<file path="src/rtl/program_loader.sv">
// Serial frame loader for the CPU instruction memory.
// Assembles LEN/{HI,LO}xN/CSUM frames into 16-bit writes and holds the CPU.
module program_loader #(
    parameter int TIMEOUT_CYCLES = 50000,
    parameter int TO_W           = 16
) (
    input  logic        clk,
    input  logic        rst_n,
    input  logic [7:0]  rx_data,
    input  logic        rx_valid,
    input  logic        start_load,
    output logic [15:0] data_in,
    output logic [7:0]  inst_add,
    output logic        instruction_wenable,
    output logic        load_done,
    output logic        load_err,
    output logic [8:0]  words_loaded
);

    typedef enum logic [2:0] {
        IDLE,
        LEN,
        HI,
        LO,
        CSUM,
        DONE,
        ERR
    } state_t;

    localparam logic [TO_W-1:0] TO_LAST = TO_W'(TIMEOUT_CYCLES - 1);

    state_t          state;
    logic [8:0]      wr_idx;
    logic [8:0]      words_left;
    logic [7:0]      hi_shadow;
    logic [7:0]      csum;
    logic [TO_W-1:0] to_cnt;

    always_ff @(posedge clk or negedge rst_n) begin
        if (!rst_n) begin
            state               <= IDLE;
            data_in             <= '0;
            inst_add            <= '0;
            instruction_wenable <= 1'b0;
            load_done           <= 1'b0;
            load_err            <= 1'b0;
            words_loaded        <= '0;
            wr_idx              <= '0;
            words_left          <= '0;
            hi_shadow           <= '0;
            csum                <= '0;
            to_cnt              <= '0;
        end else begin
            unique case (state)
                IDLE, DONE, ERR: begin
                    if (start_load) begin
                        state               <= LEN;
                        instruction_wenable <= 1'b1;
                        load_done           <= 1'b0;
                        load_err            <= 1'b0;
                        words_loaded        <= '0;
                        wr_idx              <= '0;
                        csum                <= '0;
                        to_cnt              <= '0;
                    end
                end
                LEN, HI, LO, CSUM: begin
                    if (rx_valid) begin
                        to_cnt <= '0;
                        if (state != CSUM)
                            csum <= csum ^ rx_data;
                        unique case (state)
                            LEN: begin
                                // A zero length byte encodes a full 256-word image
                                words_left <= (rx_data == 8'd0) ? 9'd256
                                                                : {1'b0, rx_data};
                                state <= HI;
                            end
                            HI: begin
                                hi_shadow <= rx_data;
                                state     <= LO;
                            end
                            LO: begin
                                data_in      <= {hi_shadow, rx_data};
                                inst_add     <= wr_idx[7:0];
                                wr_idx       <= wr_idx + 9'd1;
                                words_loaded <= words_loaded + 9'd1;
                                words_left   <= words_left - 9'd1;
                                state        <= (words_left > 9'd1) ? HI : CSUM;
                            end
                            default: begin
                                if (rx_data == csum) begin
                                    state               <= DONE;
                                    instruction_wenable <= 1'b0;
                                    load_done           <= 1'b1;
                                end else begin
                                    state    <= ERR;
                                    load_err <= 1'b1;
                                end
                            end
                        endcase
                    end else if (to_cnt == TO_LAST) begin
                        state    <= ERR;
                        load_err <= 1'b1;
                    end else begin
                        to_cnt <= to_cnt + 1'b1;
                    end
                end
                default: state <= IDLE;
            endcase
        end
    end

endmodule
</file>
<file path="config.mk">
export PLATFORM = asap7
export DESIGN_NAME = program_loader
export DESIGN_NICKNAME = d
export VERILOG_FILES = /design/src/rtl/program_loader.sv
export SDC_FILE = /design/constraint.sdc
export NUM_CORES = 1
export LEC_CHECK = 0
export ABC_AREA = 1
export BUFFER_PORTS_ARGS = -buffer_cell BUFx2_ASAP7_75t_R
export CAP_MARGIN = 5
export CORE_UTILIZATION = 35
export CORNER = WC
export DETAILED_ROUTE_END_ITERATION = 16
export PLACE_DENSITY_LB_ADDON = 0.12
export SKIP_CTS_REPAIR_TIMING = 1
export SLEW_MARGIN = 20
export SYNTH_ARGS = -nofsm -noshare
export SYNTH_HDL_FRONTEND = slang
export SYNTH_SLANG_ARGS = --single-unit
</file>
<file path="constraint.sdc">
# times in ps, capacitances in fF
create_clock -name clk -period 485 [get_ports clk]
set_input_delay 48.5 -clock clk [delete_from_list [all_inputs] [get_ports clk]]
set_output_delay 48.5 -clock clk [all_outputs]
set_load 1 [all_outputs]
</file>
After elaboration in Yosys (flattened, before gate mapping)
Index checks and enable logic that the tools add are counted.
{ "totals": {"register_bits": 89, "elab_cells": 92, "in_bits": 12, "out_inout_bits": 36} }
{ "op_classes": {"eq_ne": 19, "n_lt_le_gt_ge": 1, "n_mux": 39, "add_sub_neg": 4, "n_bitwise": 1, "n_reduce_logical": 16} }
{ "ops": {"columns": ["cell", "n"], "rows": [
  ["two-way mux 9 bit", 6],
  ["case mux 9 bit (2 select lines)", 3],
  ["two-way mux 16 bit", 3],
  ["case mux 16 bit (2 select lines)", 1],
  ["two-way mux 8 bit", 3],
  ["adder 9 x 1 -> 9 bit, second input constant", 2],
  ["adder 16 x 1 -> 16 bit, second input constant", 1],
  ["== test 16 bit, second input constant", 1],
  ["case mux 8 bit (2 select lines)", 1],
  ["!= test 3 bit, second input constant", 5],
  ["two-way mux 1 bit", 12],
  ["two-way mux 3 bit", 4],
  ["!= test 2 bit, second input constant", 6],
  ["AND reduction 3 bit", 4],
  ["AND reduction 5 bit", 2],
  ["== test 3 bit, second input constant", 3],
  ["greater-than comparator 9 x 1 -> 1 bit, second input constant", 1],
  ["case mux 3 bit (3 select lines)", 1],
  ["subtractor 9 x 1 -> 9 bit, second input constant", 1],
  ["== test 8 bit", 1],
  ["logical NOT 8 bit", 1],
  ["AND reduction 4 bit", 2],
  ["bitwise XOR 8 bit", 1],
  ["== test 3 x 2 -> 1 bit, second input constant", 2],
  ["9 further kinds", 13]
]} }

Logic depth before layout (Yosys ltp)
Gate-level depths: netlist of run 1.
{ "logic_depth": {"word_depth": 5, "mapped_depth": 10, "mapped_depth_nobuf": 9} }

Worst setup path before layout of run 1
OpenSTA, ideal clock, no wires.
{ "synth_timing": {"path_kind": "register -> register", "startpoint": "reg state[0]", "endpoint": "reg to_cnt[14]", "period_less_slack_ps": 456.3, "path_buffers": 0, "arrival_ps": 420.4, "setup_ps": 35.9, "slack_ps": 28.7, "required_time_ps": 449.1, "path_stages_with_launch": 9, "cell_sequence": "DFFASRHQNx1 INVx1 OA21x2 NOR2x2 OAI21x1 INVx1 AOI21x1 AOI21x1 NOR2x1"} }
{ "synth_between": {"elab_chain_cells": 4, "word_cells_on_any_way": 14, "cone_classes": "eq/ne (8); mux (1); reduce/logical (5)"} }
{ "synth_lines": {"columns": ["element", "line_no", "rtl"], "rows": [
  ["start: declaration", "32", "state_t state;"],
  ["start signal: assignment", "89", "state <= (words_left > 9'd1) ? HI : CSUM;"],
  ["== test 3 x 1 -> 1 bit (tied with other cells)", "54", "unique case (state)"],
  ["OR reduction 4 bit / OR reduction 3 bit (equally long branches)", "54", null],
  ["!= test 3 bit (no source line) (tied with other cells)", null, null],
  ["AND reduction 3 bit (no source line)", null, null],
  ["end signal: assignment", "106", "to_cnt <= to_cnt + 1'b1;"],
  ["end: declaration", "37", "logic [TO_W-1:0] to_cnt;"]
]} }
Several ways; a longest one is shown, not always the timed one.
A chain may end at the register's enable or synchronous reset.

Worst setup path in the final report of run 1
{ "layout_timing": {"startpoint": "reg state[1]", "endpoint": "reg words_loaded[8]"} }
{ "layout_between": {"elab_chain_cells": 4, "word_cells_on_any_way": 15, "cone_classes": "eq/ne (9); mux (1); reduce/logical (5)"} }
{ "layout_lines": {"columns": ["element", "line_no", "rtl"], "rows": [
  ["== test 3 x 1 -> 1 bit (tied with other cells)", "54", null],
  ["OR reduction 4 bit / OR reduction 3 bit (equally long branches)", "54", null],
  ["!= test 2 bit (no source line) / nonzero test 2 bit (equally long branches)", null, null],
  ["AND reduction 4 bit (no source line)", null, null],
  ["end signal: assignment", "87", "words_loaded <= words_loaded + 9'd1;"],
  ["end: declaration", "17", "output logic [8:0] words_loaded"]
]} }
Several ways; a longest one is shown, not always the timed one.

==> out/qor.txt, run 1 <==
Post-Place Cell Area - 87.6 um2
final worst setup slack - 17.7 ps
final setup TNS - 0 ps
crit start category - flop
initial core utilization - 0.357
largest net degree at the start of global routing - 41
row cnt - 54
DR pass1 iterations - 3
Mapped Area - 77.0 um2
Worst R2R Path Depth - 10
Final setup viols - 0
Die Ht - 16.8 um
initial drt markers - 73
Crit Path Class - flop to flop
final worst-path cycle share - 0.963
nets@finish - 729
Crit path arrival time - 538 ps
minimum clock period - 467 ps
Post-Syn Instances - 556
r2r startpoint - state[1]
H-tree lvl count - 3
top_reg_cell synth - DFFASRHQNx1
Mapped Avg Cell Area - 0.138 um2
Clock Path Buffers - 2
dpl ws - 8.85 ps
critical hold path startpoint - rx_valid
CTS Buf Count - 9
RSZ-0062 raised after global routing - false
library cells used by synthesis - 32
max_cap viols - 0
area taken by multi-input logic gates - 37.8 um2
aggregate routed wire length - 1500 um
n_diodes - 0
Die W - 16.8 um
Worst VDD drop - 2410 uV
cell area after layout - 91.3 um2
WP depth - 10
Port Buffers - 47
Cells on Worst Hold Path - 4
status - finished, final reports clean
routed wl M4 - 80 um
DIE AREA - 283 um2
final hold slack - 9.93 ps
Top Family by Delay on Critical Path - buffers and inverters
Fill cells - 1132
vias in the first global route - 4872
Crit. End Element - flop
area grow syn2layout - 18.6%
global route total overflow - 0
I/O pin cnt - 48
Max Freq - 2.14 GHz
final core occ - 0.423
Clock Sinks - 88
ys async rst share - 1.00
most frequent cells in the layout - 88 x DFFASRHQNx1, 88 x TIEHIx1, 79 x INVx1
Crit. Startpoint - state[1]
worst-skew pair later-pin latency - 99 ps
Hold Crit Class - input port to flop
Wirelength per Cell - 1.80 um
RD Place Congestion - 0.544
Clk pin slew, worst setup/hold paths - 48 ps
Critical Path RT - 556 ps
pwr dens - 8580 mW/mm2
synthesis warning total - 1
largest stage delay on the critical path - 117 ps
Leak - 861 nW
Worst-Margin Slew - 143 ps
Inst Count DP - 801
final hold vios - 0
CP Max Fanout - 20
root buf cell - BUFx4
Synth Register Bits - 88
fin. max-slew vios - 0
Final HPWL DP - 1120 um
Power, Total - 0.784 mW
drt via density - 6.18
CTS tree - built
CP max-delay cell - DFFASRHQNx1
Core Footprint - 216 um2
Worst Skew - 7.95 ps
register area share after synthesis - 0.433
Buf+Inv Stages, Crit Path - 3
Reg area - 33.4 um2
ANT nets after route - 0
share of layout cells above drive strength 1 - 0.234
M2 wire length - 649 um
routed wl M3 - 725 um
Remaining DRCs - 0
DR vias - 5130
first-pass GRT wire length - 2420 um
post-route insts no fill - 830
Max-slew headroom - 0.554
GRT Total Usage - 0.0661
worst-path cell chain - INVx3, NAND2x1, NAND2x1, OAI21x1, OAI21x1, NOR2x1, BUFx5, INVx4, AOI21x1, NOR2x1
==> kinds of logic after synthesis <==
logic type / count (synthesis) / share of synthesized area
AOI/OAI and AO/OA: 132 / 0.187
buffers and inverters: 107 / 0.0748
other: 1 / 0.000568
DFF: 88 / 0.433
xor gates and xnor gates: 31 / 0.0646
and+or+nand+nor: 197 / 0.239
==> state kept, by name (all words and copies together) (netlist names), 3 cells and up <==
name,count
inst_add,8
wr_idx,8
csum,8
words_loaded,9
data_in,16
words_left,9
hi_shadow,8
state,3
to_cnt,16
==> power by group <==
| part | internal (mW) | total (mW) | switching [mW] |
|---|---|---|---|
| sequential | 0.215 | 0.253 | 0.0383 |
| combinational | 0.179 | 0.424 | 0.245 |
| clock | 0.0359 | 0.106 | 0.0704 |
| total | 0.429 | 0.784 | 0.353 |
==> worst register-to-register path, delay by kind of cell, from the launching register on <==
kind / cells / stage delay (ps)
buf+inv: 3 / 134
flops: 1 / 117
simple gates: 4 / 97
compound gates: 3 / 92
==> cell usage after synthesis, types with 2 or more instances <==
master | instances | area share
NOR3x1 | 5 | 0.010
OR2x2 | 6 | 0.0068
NOR2x1 | 64 | 0.073
OR4x1 | 3 | 0.0040
XOR2x2 | 22 | 0.046
NAND3x1 | 8 | 0.017
INVx1 | 81 | 0.046
BUFx3 | 6 | 0.0068
XNOR2x2 | 9 | 0.019
NAND2x1 | 54 | 0.061
OA21x2 | 6 | 0.0080
AND3x1 | 32 | 0.036
INVx2 | 3 | 0.0023
AOI21x1 | 20 | 0.030
AND4x1 | 2 | 0.0027
BUFx2 | 13 | 0.012
OR3x1 | 5 | 0.0057
AO21x1 | 50 | 0.057
OAI21x1 | 36 | 0.055
AND2x2 | 15 | 0.017
OAI22x1 | 17 | 0.032
DFFASRHQNx1 | 88 | 0.43
NAND2x2 | 2 | 0.0038
==> cell type report <==
| type | count | area share |
|---|---|---|
| inverter | 86 | 0.0428 |
| tap | 108 | 0.0345 |
| tie | 88 | 0.0422 |
| sequential | 88 | 0.365 |
| timing repair buffer | 84 | 0.0725 |
| clock inverter | 7 | 0.0184 |
| multi-input combinational | 360 | 0.414 |
| clock buffer | 9 | 0.0101 |
==> final timing paths <==
path                            slack [ps]               to
worst max register to register          18  words_loaded[8]
worst min-delay path                    10         state[1]
worst min register to register          83      inst_add[0]
max in group asynchronous              416    words_left[6]
worst max-delay path                    18  words_loaded[8]
min in group asynchronous               10      data_in[13]
==> routing by layer <==
metal | share of wire | up-vias | global-route usage
M7 | 0 | - | 0
M5 | 0.027 | 0 | 0.0204
M1 | - | 2010 | -
M4 | 0.054 | 40 | 0.0140
M2 | 0.43 | 2916 | 0.158
M3 | 0.48 | 164 | 0.131
M6 | 0 | 0 | 0
Power figures use the tool's default switching activity.
==> run 2: changes to the inputs <==
--- a/config.mk
+++ b/config.mk
@@ -13,7 +13,6 @@
 export DETAILED_ROUTE_END_ITERATION = 16
 export PLACE_DENSITY_LB_ADDON = 0.12
 export SKIP_CTS_REPAIR_TIMING = 1
-export SLEW_MARGIN = 20
 export SYNTH_ARGS = -nofsm -noshare
 export SYNTH_HDL_FRONTEND = slang
 export SYNTH_SLANG_ARGS = --single-unit
==> constraint.sdc (replaced) <==
# times in ps, capacitances in fF
create_clock -name clk -period 570 [get_ports clk]
set_input_delay 57 -clock clk [delete_from_list [all_inputs] [get_ports clk]]
set_output_delay 57 -clock clk [all_outputs]
set_load 1 [all_outputs]
==> run 2 against run 1 <==
The run now ends with negative hold slack unresolved. Clock power fell by 17%. Sequential cell count is the same. Clock skew fell by 0.66 ps. Register-to-register slack better by 39 ps. Via count decreased by 1.2%. Non-clock buffer count shrank 18. Worst setup slack better by 39 ps. Final area is 2.7% lower. Global-route usage shrank 0.23 points. Clock-buffer cell count rose by 1. Combinational power is 21% lower. Utilization down 1.1 points.
==> out/qor.txt, run 2 (synthesis results as in run 1) <==
RSZ-0062 raised after global routing - false (unchanged)
Clock Sinks - 88 (unchanged)
initial core utilization - 0.357 (unchanged)
Fill cells - 1164 (was 1132)
nets@finish - 711 (was 729)
Leak - 835 nW (was 861 nW)
Critical R2R Capture - wr_idx[7] (was words_loaded[8])
Worst Skew - 7.29 ps (was 7.95 ps)
area grow syn2layout - 15.4% (was 18.6%)
RD Place Congestion - 0.544 (about the same)
Die W - 16.8 um (unchanged)
aggregate routed wire length - 1440 um (was 1500 um)
Crit Path Class - flop to flop (unchanged)
routed wl M3 - 701 um (was 725 um)
root buf cell - BUFx4 (unchanged)
register share of total power - 0.341 (was 0.323)
clock network fraction of design power - 0.136 (about the same)
Clk pin slew, worst setup/hold paths - 45 ps (was 48 ps)
Final setup viols - 0 (unchanged)
max_cap viols - 0 (unchanged)
switching portion of total power - 0.451 (about the same)
final hold slack - -1.67 ps (was 9.93 ps)
M2 wire length - 620 um (was 649 um)
GRT Total Usage - 0.0638 (was 0.0661)
n_diodes - 0 (unchanged)
Crit. Startpoint - state[0] (was state[1])
crit start category - flop (unchanged)
final worst-path cycle share - 0.901 (was 0.963)
Hold Crit Class - input port to async pin (was input port to flop)
Worst R2R Path Depth - 8 (was 10)
final setup TNS - 0 ps (unchanged)
ANT nets after route - 0 (unchanged)
most frequent cells in the layout - 88 x DFFASRHQNx1, 88 x TIEHIx1, 80 x INVx1 (was 88 x DFFASRHQNx1, 88 x TIEHIx1, 79 x INVx1)
Critical Path RT - 636 ps (was 556 ps)
initial drt markers - 91 (was 73)
minimum clock period - 513 ps (was 467 ps)
Worst VDD drop - 2260 uV (was 2410 uV)
drt via density - 6.24 (was 6.18)
routed wl M4 - 78 um (was 80 um)
Core Footprint - 216 um2 (unchanged)
global route total overflow - 0 (unchanged)
DIE AREA - 283 um2 (unchanged)
Clock Path Buffers - 2 (unchanged)
Crit path arrival time - 579 ps (was 538 ps)
Worst-Margin Slew - 243 ps (was 143 ps)
Final HPWL DP - 1070 um (was 1120 um)
Pint - 0.352 mW (was 0.429 mW)
Max-slew headroom - 0.241 (was 0.554)
DR vias - 5068 (was 5130)
Wirelength per Cell - 1.77 um (was 1.80 um)
first-pass GRT wire length - 2340 um (was 2420 um)
Combinational Power Share - 0.522 (was 0.541)
final hold vios - 4 (was 0)
DR pass1 iterations - 4 (was 3)
r2r startpoint - state[0] (was state[1])
H-tree lvl count - 3 (unchanged)
Crit. End Element - flop (unchanged)
failing checks - negative hold slack
CTS tree - built (unchanged)
share of layout cells above drive strength 1 - 0.212 (was 0.234)
row cnt - 54 (unchanged)
Sw Pwr - 0.290 mW (was 0.353 mW)
CTS Buf Count - 9 (unchanged)
final core occ - 0.412 (was 0.423)
worst-skew pair later-pin latency - 98 ps (was 99 ps)
Port Buffers - 47 (unchanged)
Remaining DRCs - 0 (unchanged)
Die Ht - 16.8 um (unchanged)
status - finished, violations left (was finished, final reports clean)
Regs by FF count - data_in x16, to_cnt x16 (unchanged)
R2R Setup Slk - 57 ps (was 18 ps)
pwr dens - 7240 mW/mm2 (was 8580 mW/mm2)
CP Max Fanout - 20 (unchanged)
I/O pin cnt - 48 (unchanged)
Max Freq - 1.95 GHz (was 2.14 GHz)
vias in the first global route - 4732 (was 4872)
fin. max-slew vios - 0 (unchanged)
largest net degree at the start of global routing - 65 (was 41)
[run 2: cell count changes in the layout (fill, tap and decap cells not counted), moves of 3 or more]
cell,delta
BUFx2,-15
INVx6,+3
CKINVDCx5p33,-3
BUFx6f,-3
[run 2: worst max-delay path by stage]
| stage | to | slack [ps] | cells past startpoint |
|---|---|---|---|
| 6_report | wr_idx[7] | 57 | 8 |
| 5_1_grt | words_loaded[8] | 35 | 9 |
| 4_1_cts | wr_idx[7] | 56 | 8 |
| 3_5_place_dp | wr_idx[7] | 63 | 8 |
| 3_3_place_gp | words_loaded[8] | 66 | 9 |
| 2_1_floorplan | to_cnt[14] | 114 | 8 |
[run 2: power by group through the flow]
stage	sequential (mW)	combinational (mW)	clock, mW
after floorplan	0.217	0.296	0
after global placement	0.224	0.336	0
after detailed placement	0.224	0.338	0
after CTS	0.220	0.339	0.0906
after global routing	0.223	0.358	0.0950
final	0.220	0.336	0.0878
[run 2: cell type report]
class	instances	area, um2	share of cell area
multi-input cells	360	37.8	0.425
flip-flops and latches	88	33.4	0.376
repair buffers	66	5.06	0.0570
inverters	86	3.89	0.0438
tie cells	88	3.85	0.0433
well taps	108	3.15	0.0355
clock buffers	10	1.09	0.0123
clock inverters	6	0.642	0.00722
[run 2: worst max-delay path: stages (launching register included)]
cell and delay (ps):
DFFASRHQNx1 127, INVx1 50, AND3x1 61, INVx1 44, AND2x2 47, NOR2x1 16
BUFx3 70, INVx4 37, OAI21x1 26
[run 2: through the flow]
step	instances	hold slack (ps)	worst slack, ps	power, mW	cell area [um2]
2_1_floorplan	643	28.8	114	0.513	80.8
5_1_grt	812	0.543	34.6	0.676	88.8
6_report	812	-1.67	56.6	0.643	88.8
3_5_place_dp	788	86.9	62.8	0.562	86.5
4_1_cts	804	-5.40	56.4	0.650	88.3
3_3_place_gp	788	85.7	66.0	0.560	86.5
[run 2: routing by layer]
metal  global-route usage  part of all wire
M2                  0.154              0.43
M3                  0.124              0.49
M4                 0.0159             0.054
M5                 0.0185             0.026
M6                      0                 0
M7                      0                 0
